$ cat config.mk
export PLATFORM = ihp-sg13g2
export DESIGN_NAME = urt_rx_frame_parser
export DESIGN_NICKNAME = d
export VERILOG_FILES = /design/src/rtl/urt_rx_frame_parser.sv
export SDC_FILE = /design/constraint.sdc
export NUM_CORES = 1
export LEC_CHECK = 0
export BUFFER_PORTS_ARGS = -buffer_cell sg13g2_buf_2
export CORE_ASPECT_RATIO = 1.2
export CORE_MARGIN = 35
export CORE_UTILIZATION = 45
export CTS_CLUSTER_SIZE = 7
export DETAILED_ROUTE_END_ITERATION = 8
export PLACE_DENSITY = 0.69
export SETUP_SLACK_MARGIN = 0.5
export SLEW_MARGIN = 25
export SYNTH_ARGS = -nofsm -noshare
export SYNTH_HDL_FRONTEND = slang
export SYNTH_SLANG_ARGS = --single-unit
$ cat constraint.sdc
create_clock -name clk -period 1.96 [get_ports clk]
set_clock_uncertainty 0.15 [all_clocks]
set_input_delay 0.196 -clock clk [delete_from_list [all_inputs] [get_ports clk]]
set_output_delay 0.196 -clock clk [all_outputs]
set_load 0.1 [all_outputs]
$ cat src/rtl/urt_rx_frame_parser.sv
// UART command-frame parser: pops RX FIFO bytes, frames SYNC0 SYNC1 TYPE ADDR D[DB-1..0] CHK,
// latency: read/write pulses are registered one cycle after the CHK byte is seen,
// backpressure: pops only when rdy & !empty, at most one byte per two cycles; no output stall.
//
// Ports:
//   clk, rst            clock, synchronous active-high reset
//   o_urtrx_rd_en       FIFO pop; i_urtrx_rd_dat is valid the following cycle
//   i_urtrx_empty/rdy   FIFO empty flag and UART RX ready
//   o_rd_req            one-hot read-request pulse, bit ch*N_PAR+idx
//   o_set_sel, o_wr_stb one-hot write-select and write strobe pulses
//   o_wr_ch/idx/dat     address and data of the last accepted write (held)
//   o_frm_cnt, o_err_*  saturating accept / checksum / timeout / address counters
module urt_rx_frame_parser #(
  parameter int          N_CH    = 2,
  parameter int          N_PAR   = 12,
  parameter int          DW      = 32,
  parameter logic [7:0]  SYNC0   = 8'hEB,
  parameter logic [7:0]  SYNC1   = 8'h90,
  parameter logic [7:0]  TYPE_RD = 8'hA0,
  parameter logic [7:0]  TYPE_WR = 8'hA1,
  parameter int          TMO_CYC = 100000,
  parameter bit          CHK_EN  = 1'b1
) (
  input  logic                   clk,
  input  logic                   rst,
  output logic                   o_urtrx_rd_en,
  input  logic [7:0]             i_urtrx_rd_dat,
  input  logic                   i_urtrx_empty,
  input  logic                   i_urtrx_rdy,
  output logic [N_CH*N_PAR-1:0]  o_rd_req,
  output logic [N_CH*N_PAR-1:0]  o_set_sel,
  output logic                   o_wr_stb,
  output logic [3:0]             o_wr_ch,
  output logic [3:0]             o_wr_idx,
  output logic [DW-1:0]          o_wr_dat,
  output logic [15:0]            o_frm_cnt,
  output logic [15:0]            o_err_chk,
  output logic [15:0]            o_err_tmo,
  output logic [15:0]            o_err_adr
);

  localparam int NW = N_CH * N_PAR;
  localparam int DB = DW / 8;
  localparam int TW = $clog2(TMO_CYC + 1);

  typedef enum logic [2:0] {
    S_HUNT0, S_HUNT1, S_TYPE, S_ADDR, S_DATA, S_CHK
  } state_t;

  state_t          state, state_nxt;
  logic            byte_vld;
  logic            is_wr;
  logic [3:0]      ch, idx;
  logic [1:0]      bcnt;
  logic [DW-1:0]   dat_sr;
  logic [7:0]      sum;
  logic [TW-1:0]   tmo_cnt;
  logic            tmo_hit;
  logic            ev_rd, ev_wr, ev_chk, ev_adr, ev_tmo;
  logic [8:0]      sel_num;
  logic [NW-1:0]   sel_oh;
  logic            adr_bad;

  function automatic logic [15:0] sat_inc(input logic [15:0] v);
    return (v == 16'hFFFF) ? v : v + 16'd1;
  endfunction

  assign sel_num = 9'(int'(ch) * N_PAR + int'(idx));
  assign sel_oh  = NW'(1) << sel_num;
  assign adr_bad = (int'(ch) >= N_CH) || (int'(idx) >= N_PAR);

  // A byte arriving on the terminal count cycle takes priority over the timeout.
  assign tmo_hit = (state != S_HUNT0) && !byte_vld && (tmo_cnt == TW'(TMO_CYC - 1));

  always_comb begin
    state_nxt = state;
    ev_rd     = 1'b0;
    ev_wr     = 1'b0;
    ev_chk    = 1'b0;
    ev_adr    = 1'b0;
    ev_tmo    = 1'b0;
    if (byte_vld) begin
      case (state)
        S_HUNT0: if (i_urtrx_rd_dat == SYNC0) state_nxt = S_HUNT1;
        S_HUNT1: begin
          if (i_urtrx_rd_dat == SYNC1)      state_nxt = S_TYPE;
          else if (i_urtrx_rd_dat == SYNC0) state_nxt = S_HUNT1;
          else                              state_nxt = S_HUNT0;
        end
        S_TYPE: begin
          if (i_urtrx_rd_dat == TYPE_RD || i_urtrx_rd_dat == TYPE_WR) begin
            state_nxt = S_ADDR;
          end else begin
            ev_adr    = 1'b1;
            state_nxt = S_HUNT0;
          end
        end
        S_ADDR: state_nxt = S_DATA;
        S_DATA: if (bcnt == 2'd0) state_nxt = S_CHK;
        S_CHK: begin
          state_nxt = S_HUNT0;
          if (CHK_EN && (i_urtrx_rd_dat != sum)) ev_chk = 1'b1;
          else if (adr_bad)                      ev_adr = 1'b1;
          else if (is_wr)                        ev_wr  = 1'b1;
          else                                   ev_rd  = 1'b1;
        end
        default: state_nxt = S_HUNT0;
      endcase
    end else if (tmo_hit) begin
      ev_tmo    = 1'b1;
      state_nxt = S_HUNT0;
    end
  end

  always_ff @(posedge clk) begin
    if (rst) begin
      state         <= S_HUNT0;
      o_urtrx_rd_en <= 1'b0;
      byte_vld      <= 1'b0;
      is_wr         <= 1'b0;
      ch            <= '0;
      idx           <= '0;
      bcnt          <= '0;
      dat_sr        <= '0;
      sum           <= '0;
      tmo_cnt       <= '0;
      o_rd_req      <= '0;
      o_set_sel     <= '0;
      o_wr_stb      <= 1'b0;
      o_wr_ch       <= '0;
      o_wr_idx      <= '0;
      o_wr_dat      <= '0;
      o_frm_cnt     <= '0;
      o_err_chk     <= '0;
      o_err_tmo     <= '0;
      o_err_adr     <= '0;
    end else begin
      state         <= state_nxt;
      o_urtrx_rd_en <= i_urtrx_rdy & ~i_urtrx_empty & ~o_urtrx_rd_en;
      byte_vld      <= o_urtrx_rd_en;

      if (state == S_HUNT0 || byte_vld || tmo_hit) tmo_cnt <= '0;
      else                                         tmo_cnt <= tmo_cnt + 1'b1;

      if (byte_vld) begin
        case (state)
          S_TYPE: begin
            is_wr <= (i_urtrx_rd_dat == TYPE_WR);
            sum   <= i_urtrx_rd_dat;
          end
          S_ADDR: begin
            ch   <= i_urtrx_rd_dat[7:4];
            idx  <= i_urtrx_rd_dat[3:0];
            bcnt <= 2'(DB - 1);
            sum  <= sum + i_urtrx_rd_dat;
          end
          S_DATA: begin
            dat_sr <= (dat_sr << 8) | DW'(i_urtrx_rd_dat);
            sum    <= sum + i_urtrx_rd_dat;
            bcnt   <= bcnt - 2'd1;
          end
          default: ;
        endcase
      end

      o_rd_req  <= ev_rd ? sel_oh : '0;
      o_set_sel <= ev_wr ? sel_oh : '0;
      o_wr_stb  <= ev_wr;
      if (ev_wr) begin
        o_wr_ch  <= ch;
        o_wr_idx <= idx;
        o_wr_dat <= dat_sr;
      end

      if (ev_rd || ev_wr) o_frm_cnt <= sat_inc(o_frm_cnt);
      if (ev_chk)         o_err_chk <= sat_inc(o_err_chk);
      if (ev_tmo)         o_err_tmo <= sat_inc(o_err_tmo);
      if (ev_adr)         o_err_adr <= sat_inc(o_err_adr);
    end
  end

endmodule

==> results of run 1 <==
==> state kept, by name (all words and copies together), names as in the netlist, 8 cells and up <==
register,flops
o_set_sel,24
o_err_chk,16
tmo_cnt,17
o_frm_cnt,16
o_rd_req,24
o_wr_dat,32
sum,8
o_err_tmo,16
o_err_adr,16
dat_sr,32
==> cells by family after synthesis <==
| kind of cell | synth area share, % |
|---|---|
| flip-flops | 57.2 |
| buffers and inverters | 5.49 |
| AND/OR/NAND/NOR | 23.4 |
| multiplexers | 0.488 |
| AO/OA/AOI/OAI | 7.53 |
| XOR/XNOR | 5.85 |
| other | 0.0375 |
==> final timing paths <==
check / to / startpoint / slack (ps)
worst max-delay path: o_err_adr[8] / sum[4] / 290
worst min-delay path: sum[1] / i_urtrx_rd_dat[1] / 50
worst max register to register: o_err_adr[8] / sum[4] / 290
worst min register to register: o_wr_ch[2] / o_wr_ch[2] / 120
==> per-stage QoR <==
| stage | cells | utilization, % | worst slack, ps |
|---|---|---|---|
| after floorplan | 1352 | - | 329 |
| after global routing | 1707 | 63.6 | 182 |
| final | 1707 | 63.6 | 292 |
| after CTS | 1650 | 60.6 | 327 |
| after detailed placement | 1513 | 53.0 | 71.1 |
| after global placement | 1513 | 53.0 | 69.9 |
==> repair_timing <==
action                                  CTS  global route
endpoints found under the hold margin     2             0
setup buffers                            69            57
gates resized for setup                  88           148
endpoints found under the setup margin  179           182
hold buffers                              3             0
pin swaps                                63            88
==> per-layer routing <==
metal	routed length, µm	global-route usage [%]
Metal2	22700	16.7
Metal3	17000	10.0
Metal4	1220	0.236
Metal5	3	0
==> Yosys cell counts, drive strengths merged, types with 13 or more instances <==
master,count
a21oi,99
and2,21
buf,85
dfrbpq,226
inv,28
nand2,217
nand2b,13
nand3,38
nand4,18
nor2,163
nor3,30
o21ai,23
xnor2,33
xor2,45
==> area by class of cell <==
class	instances	area (µm²)
repair buffers	375	3750
multi-input cells	787	7950
tie cells	226	1640
flip-flops and latches	226	11200
fillers	2090	15300
clock buffers	65	2180
inverters	28	154
==> worst max-delay path: cells and delay by family, from the launching register on <==
kind,cells,cell delay [ps]
AOI/OAI and AO/OA,1,130
DFF,1,190
xor gates and xnor gates,2,200
and+or+nand+nor,5,630
buffers and inverters,2,240
==> power breakdown <==
group          switching, mW  internal, mW  total [mW]
Clock                   1.51          3.45        4.95
Sequential           0.00204          6.26        6.26
Combinational          0.129        0.0391       0.169
==> results.txt, run 1 <==
The data required time of the critical path came out at about 2000 ps. The setup TNS came out at 0 ps. The leakage component of the power is approximately 1100 nW. The clock latency reported for the late side of the worst-skew pair came out at approximately 300 ps.

STA classifies the critical path endpoint as a flip-flop. In this run the vertical extent of the chip is about 300 µm. The area of the die came out at around 77,000 µm². The type of the most critical hold path is input port to flip-flop.

The number of max-fanout violations in the final report came out at 0. The remaining number of nets flagged by the antenna check after routing is 0. The netlist uses 35 different library cells. The tightest hold path in the finished design has a slack of 53.7 ps. The placement row count came out at between 50 and 60. After floorplanning, the core was sized to cover roughly 42,000 µm². Setup repair after global routing could not meet its margin everywhere. The cell depth of the worst flop-to-flop path came out at 10.

Entering global routing, the biggest net connects 9 pins. The clock tree from TritonCTS is built. The via count of the first global-routing pass was 8,606. The via-per-instance ratio is about 5.2. The worst hold path cell count is 4. In this design, the critical path's most frequently occurring cell is buf_2.

The final design area excluding fillers came out at around 27,000 µm². The final number of max-transition violations was 0. Leaving out fill and tap cells, the most frequent cell in the layout is tiehi. The post-synthesis instance area came out at 19,400 µm². The TritonCTS buffer count is 42. Headroom to the max-slew limit came out at 74.7%.

The count of antenna diodes in the layout is 0. The share of layout cells above drive strength 1 came out at approximately 30%. By area the synthesized netlist is led by dfrbpq_1, nand2_1, nor2_1.

For this run, the top clock speed supported by timing is approximately 0.6 GHz. The clock passes through at most 3 buffers. The biggest cell delay along the critical path came out at between 200 and 250 ps. Leaving out fill and tap cells, the most frequent cells in the layout are tiehi, buf_2, dfrbpq_1. After detailed placement, the total cell area comes to ~22,000 µm². The clock-pin slew of the registers on the worst-case setup and hold paths is approximately 30 ps. The wire length of the first global-routing pass is between 60,000 and 70,000 µm. The routed wire length came out at 41,000 µm.

For this design the ratio of total power to cell area is about 420 nW/µm². The residual overflow from global routing came out at 0. In the final design database the tool counted ~1,700 nets.

The ratio of final minimum period to clock period came out at a little under nine tenths. The number of DRC violations after detailed routing is 0. The biggest fanout along the worst timing path came out at 6. For this configuration, the core starts out at a cell density of a little under half. The flip-flop and latch count after synthesis came out at around 230. The tree is rooted in a buf_8. The max-capacitance violation count came out at 0.

The run finished with clean final reports. The biggest area contributor in the post-synthesis netlist is dfrbpq_1. The global routing usage summed across all routing layers is between 6 and 7%. The number of design-rule violations left by the first detailed-router iteration is between 400 and 500. For this run, the number of Yosys warnings is 1. The number of top-level pins is roughly 170. The transition time at the pin with the least slew margin is between 600 and 700 ps. The number of I/O port buffers came out at between 150 and 200. The area growth from synthesis to layout is 38.7%. The total iterations of the first detailed-routing run is 4. The worst ir drop on vdd is roughly 14 mV. The number of instances in the synthesized netlist is approximately 1,100. The top cell type's share of synthesized area is 57.2%. Summed over all nets, the half-perimeter wirelength after detailed placement is between 20,000 and 30,000 µm. The post-synthesis area per instance is 17.2 µm².

The launching element type of the critical path is a flip-flop. Overall power consumption after layout is estimated at 11.4 mW. The count of final hold-check violations came out at 0. The count of final setup violators came out at 0. Data arrives at the worst endpoint at 1690 ps.

The predominant post-synthesis flop cell is dfrbpq_1. The weighted congestion at the end of routability-driven global placement is about 0.53. The largest individual stage delay along the critical path comes from the cell and4_1.

The H-tree level count came out at 3. Summing the sequential cell areas from Yosys gives 57.2% of the chip area. Dividing the detail-routed wire length by the instance count gives 24.0 µm.

The via count came out at roughly 8,800. The count of inserted tapcells came out at 0. The critical setup path kind is flip-flop to flip-flop. The number of sinks handled by clock tree synthesis came out at around 230.

From left edge to right edge, the die measures ~260 µm. The final critical-path required period is around 1700 ps. The number of antenna violations at the first check in global routing is 0. Traced cell by cell, the critical path runs through xnor2_1 > and4_1 > nand4_1 > buf_2 > a22oi_1 > nand3b_1 > buf_2 > or2_1 > xor2_1 > nor2_1.
(Power assumes the default switching activity.)
==> inputs of run 2 (changes only) <==
==> constraint.sdc (replaced) <==
create_clock -name clk -period 1.96 [get_ports clk]
set_clock_uncertainty 0.15 [all_clocks]
set_input_delay 0.294 -clock clk [delete_from_list [all_inputs] [get_ports clk]]
set_output_delay 0.294 -clock clk [all_outputs]
set_load 0.1 [all_outputs]
==> run 2 against run 1 <==
Hold slack improved by 14 ps. Sequential power about the same. Worst setup slack got worse by 23 ps. Wire length decreased by 0.15%. Critical endpoint is now o_frm_cnt[8]. Critical path type unchanged. Flip-flop and latch count unchanged.
==> results.txt, run 2 (synthesis results as in run 1) <==
The initial core utilization is about 46%. The congestion estimate from routability-driven global placement came to 0.548. The worst-case IR drop observed on VDD is about 25 mV.

The area used by sequential logic in the layout came out at between 10,000 and 15,000 µm². The power share of the clock group is approximately 43%. The leakage component of the power is 1150 nW.

The design internal power is 9.74 mW. The wire length on Metal4 is 821 µm. The final number of max-transition violations was 0. Counting along the longest clock path gives a buffer depth of 3. The highest achievable clock rate is 0.591 GHz.

The area of the die came out at just under 80,000 µm². Walking the worst path, the cells encountered are xnor2_1 > and4_1 > nand4_1 > buf_1 > buf_2 > a21oi_2 > and2_2 > nand4_1 > xor2_1 > nor2_1. The number of I/O port buffers came out at 165. The path class of the tightest hold or removal check is input port to flip-flop. The count of antenna diodes in the layout is 0. The reported net switching power is approximately 1.6 mW.

The number of antenna violations at the first check in global routing is 0. The via count is 8,667. The worst setup slack after placement is -51.5 ps. From synthesis to final layout, the design area changed by 37.7%. For this block, the routed nets add up to 40,900 µm of wire. Max-cap violations in this run came to 0. The number of DRC violations after detailed routing is 0. In the final layout, the registers with the most flip-flops are dat_sr x32, o_wr_dat x32. TritonCTS built the clock tree. The fraction of power consumed by sequential logic came out at a little under three fifths. Net switching is 14.3% of the power. The clock latency reported for the late side of the worst-skew pair is around 300 ps. The number of design-rule violations left by the first detailed-router iteration came out at 402.

The count of inserted tapcells came out at 0. The total Metal3 wirelength after detailed routing is around 18,000 µm. The H-tree level count is 3. The power density over the cells came out at between 400 and 500 nW/µm². The most common cell type on the critical path is nand4_1. Dividing the detail-routed wire length by the instance count gives roughly 24 µm. The wire length of the first global-routing pass is slightly above 60,000 µm. STA classifies the critical path endpoint as a flip-flop. The half-perimeter wire length of the detailed placement result came out at 30,000 µm.

The via-per-instance ratio came out at approximately 5.2. The global routing usage summed across all routing layers came out at ~6.6%. The biggest fanout along the worst timing path came out at 6. The data required time of the critical path is a little under 2000 ps. The fill cell instance count of the final layout came out at approximately 2,100.

The root buffer cell chosen for the clock tree is buf_8. At the worst endpoint, the arrival time is 1720 ps. The final critical-path required period came out at 1690 ps. The final standard cell utilization of the core came out at a little over three fifths.

The area used by multi-input combinational logic came out at 8010 µm². The part of the total power dissipated in combinational logic is 1.5%. The most common cell after layout, fill and taps aside is tiehi. The total overflow left after global routing is 0. Setup repair after global routing could not meet its margin everywhere. For this design, the sink count on the clock tree is between 200 and 250.

The biggest cell delay along the critical path came out at ~210 ps. The number of max-fanout violations in the final report came to 0. The flow ran to the end, and the final reports show no timing, DRC or antenna violations. The standard cell with the maximum stage delay on the critical path is and4_1. The maximum number of pins on one net before global-route repair came out at 9. The ratio of final minimum period to clock period is between 80% and 90%. The placeable core region is ~42,000 µm². In the final design database the tool counted around 1,700 nets. The setup TNS came out at 0 ps. The count of final hold-check violations was 0. The worst setup margin is ~270 ps. For this block, wires on Metal2 add up to 22,300 µm. In the layout the commonest cells are tiehi, buf_2, dfrbpq_1. The worst setup path is launched from a flip-flop.

The count of final setup violators is 0. The die width came out at 259 µm. The remaining number of nets flagged by the antenna check after routing came out at 0. By startpoint and endpoint, the worst setup path is classified as flip-flop to flip-flop. The total iterations of the first detailed-routing run is 4. In this run the core area contains between 50 and 60 standard-cell rows. The cell area after placement came out at 22,600 µm².

The final design area excluding fillers is ~27,000 µm². Headroom to the max-slew limit came out at 73.4%. The via count of the first global-routing pass was between 8,000 and 9,000. The clock-pin slew of the registers on the worst-case setup and hold paths came out at ~30 ps. The transition time at the pin with the least slew margin came out at between 600 and 700 ps. The TritonCTS buffer count is 42. The worst hold margin is 67.6 ps. The floorplan step set the die height to approximately 300 µm. In the final layout, the share of cells above drive strength 1 is 30.8%. In this run the top signal layer used is Metal4. The number of top-level pins came out at 166.
run 2: path summary, 6_finish.rpt:
path                                         from      endpoint  slack [ps]  cells after the start
worst max-delay path                       sum[2]  o_frm_cnt[8]         270                     10
worst min-delay path            i_urtrx_rd_dat[1]     dat_sr[1]          70                      3
worst max register to register             sum[2]  o_frm_cnt[8]         270                     10
worst min register to register         tmo_cnt[0]    tmo_cnt[0]         120                      1
run 2: metal layers:
| metal | vias to the layer above | track usage (%) |
|---|---|---|
| Metal4 | 0 | 0 |
| Metal3 | 143 | 10.7 |
| Metal1 | 4734 | - |
| Metal2 | 3790 | 16.5 |
| Metal5 | - | 0 |
run 2: critical path: cells and delay by family, from the launching register on:
kind	cells	cell delay, ps
and+or+nand+nor	5	730
DFF	1	200
buffers and inverters	2	190
xor gates and xnor gates	2	240
AOI/OAI and AO/OA	1	70
run 2: metrics by stage:
step | power, mW | cells
2_1_floorplan | 6.43 | 1352
3_3_place_gp | 6.45 | 1525
3_5_place_dp | 6.46 | 1525
4_1_cts | 11.4 | 1640
5_1_grt | 11.6 | 1676
6_report | 11.4 | 1676
run 2: what timing repair did:
item / CTS / global route
endpoints found under the hold margin: 1 / 0
hold buffers: 2 / 0
resized for setup: 119 / 98
pin swaps: 111 / 64
endpoints found under the setup margin: 170 / 189
setup buffers: 49 / 36
run 2: layout make-up:
| cell class | instances | share of cell area [%] |
|---|---|---|
| sequential | 226 | 41.9 |
| multi-input combinational | 787 | 30.1 |
| timing repair buffer | 345 | 13.1 |
| clock buffer | 64 | 8.16 |
| tie | 226 | 6.16 |
| inverter | 28 | 0.592 |
run 2: power groups by stage:
stage               registers (mW)  clock network (mW)  logic (mW)
floorplan                     6.31                   0       0.122
global placement              6.31                   0       0.140
detailed placement            6.31                   0       0.141
CTS                           6.26                5.01       0.153
global route                  6.26                5.19       0.187
finish                        6.26                4.94       0.165
==> inputs of run 3 (changes only) <==
--- a/config.mk
+++ b/config.mk
@@ -12,7 +12,6 @@
 export CTS_CLUSTER_SIZE = 7
 export DETAILED_ROUTE_END_ITERATION = 8
 export PLACE_DENSITY = 0.69
-export SETUP_SLACK_MARGIN = 0.5
 export SLEW_MARGIN = 25
 export SYNTH_ARGS = -nofsm -noshare
 export SYNTH_HDL_FRONTEND = slang
==> run 3 against run 2 <==
Die area unchanged. Combinational power down 6%. First-iteration DRC count up 10%. Design area down 8.2%. Hold slack better by 50 ps. Register-to-register slack worse by 110 ps. Largest power group unchanged.
==> results.txt, run 3 (synthesis results as in run 1) <==
Max-cap violations in this run came to 0. The number of max-fanout violations in the final report is 0. Summing all flip-flop and latch instances after layout gives roughly 11,000 µm². The die width came out at ~260 µm. Once detail routing completed, the nets flagged for antenna violations numbered 0.

Summed over all nets, the half-perimeter wirelength after detailed placement is ~30,000 µm. The completed layout was analyzed and its total power is between 10 and 15 mW. The share of layout cells above drive strength 1 is 15.1%.

Dividing the final minimum period by the clock period gives 91.9%. Dividing the detail-routed wire length by the instance count gives 24.1 µm. The critical path is of the flip-flop to flip-flop type.

The post-cts gate resize count came out at 0. The clock-pin slew of the registers on the worst-case setup and hold paths is around 20 ps. The run finished with clean final reports. The root buffer selected by CTS is buf_8.

The clock latency reported for the late side of the worst-skew pair is ~300 ps. The H-tree generated during clock tree synthesis spans 3 levels. The count of inserted tapcells came out at 0. The clock net in this run drives a total of around 230 sinks. Derived from the worst setup path, the maximum achievable clock frequency is roughly 0.56 GHz.

The worst max-slew margin expressed relative to the limit came out at between 80 and 90%. The worst hold path cell count came out at 1. The number of DRC violations after detailed routing is 0.

Counting cells, the worst reg-to-reg path comes to 10. For this run, the post-layout net count is between 1,500 and 2,000. After routing, the total negative slack on setup checks comes to 0 ps. The worst hold margin is around 120 ps. The fill cell instance count of the final layout came out at 2,237. The worst setup path is launched from a flip-flop. The data required time of the critical path came out at slightly below 2000 ps. Setup repair after global routing left no endpoint under its margin.

The residual overflow from global routing came out at 0. The clock tree from TritonCTS is built. The number of antenna violations at the first check in global routing came to 0. The final number of max-transition violations came out at 0. The final layout contains routed wiring with a total length of ~38,000 µm. The arrival time at the worst endpoint is between 1500 and 2000 ps.

For this block, the via count after detailed routing is around 8,300. Summing all multi-input logic gate instances after layout gives a little over 7000 µm². For the finished layout, the period the worst path requires is about 1800 ps. The y dimension of the die is ~300 µm. The biggest fanout along the worst timing path came out at 7. The area of the die came out at about 77,000 µm². The worst setup margin came out at roughly 160 ps. The area growth from synthesis to layout is 26.4%. The worst setup path is captured at a flip-flop. In this run the worst hold path is classified as flip-flop to flip-flop.

The initial core utilization came out at a little under half. The power density over the cells came out at between 400 and 500 nW/µm². The via-per-instance ratio is around 5.3. The placeable core region came out at 42,200 µm². At the pin with the least slew margin, the transition time is between 400 and 500 ps. Global routing used approximately 6.4% of the available tracks across all layers. The total iterations of the first detailed-routing run came out at 5. The worst setup slack after placement came out at about 2.8 ps.

The worst-case IR drop observed on VDD is roughly 12 mV. For this block, the initial DRC count from the detailed router was roughly 440. The top cell types in the final layout, fill and taps aside, are dfrbpq_1, tiehi, nand2_1. The number of top-level pins is 166. 0 antenna diodes ended up in the layout. The count of final setup violators is 0. The weighted congestion at the end of routability-driven global placement is around 0.54. The via count of the first global-routing pass was 8,601. TritonCTS created 42 clock buffers. The number of I/O port buffers came out at around 170. The wire length of the first global-routing pass is roughly 59,000 µm.

The largest registers in the layout are dat_sr x32, o_wr_dat x32. The maximum number of pins on one net before global-route repair is 9. The placement row count is 59.

The count of final hold-check violations was 0. The number of buffers on the longest clock path came out at 3. The leakage component of the power came out at approximately 1200 nW.
[run 3: changes by cell type in the layout (fill, tap and decap cells not counted), sizes merged]
cell	delta
buf	-97
[run 3: routing by layer]
layer   track usage (%)  up-vias  wire length (µm)
Metal1                -     4552                 -
Metal3             9.84      168             16200
Metal4           0.0548        2               859
Metal5                0        -                 2
Metal2             16.5     3618             21100
[run 3: path summary, 6_finish.rpt]
path              startpoint       endpoint  slack, ps
setup / recovery      sum[7]  o_err_adr[10]        160
hold / removal    o_wr_ch[3]     o_wr_ch[3]        120
setup reg to reg      sum[7]  o_err_adr[10]        160
hold reg to reg   o_wr_ch[3]     o_wr_ch[3]        120
[run 3: layout make-up]
type / count / share of cell area (%)
Sequential cell: 226 / 45.3
Multi-Input combinational cell: 787 / 29.5
Timing Repair Buffer: 262 / 9.45
Clock buffer: 50 / 8.47
Tie cell: 226 / 6.71
Inverter: 28 / 0.623
[run 3: worst max-delay path, cell delays in order (launching register included)]
cell      delay [ps]
dfrbpq_1         270
xnor2_1          160
and4_1           210
nand4_1          120
buf_2            120
a22oi_1          120
nand3b_1         110
buf_1            140
or2_1            130
xor2_1           100
nor2_1            50
[run 3: what timing repair did]
item                                   in CTS  in global routing
setup buffers                               0                  1
setup endpoints to repair                   0                  8
hold buffers                                2                  0
endpoints found under the hold margin       1                  0
[run 3: power breakdown]
group | total [mW] | switching [mW] | internal (mW)
clock | 4.83 | 1.47 | 3.36
sequential | 6.26 | 0.00529 | 6.26
combinational | 0.155 | 0.120 | 0.0346
total | 11.3 | 1.60 | 9.65
[run 3: per-stage QoR]
step	instances	area, µm²	util (%)
finish	1579	24500	58.0
floorplan	1352	21000	-
global placement	1526	22300	53.0
detailed placement	1526	22300	53.0
global route	1579	24500	58.0
CTS	1578	24400	58.0
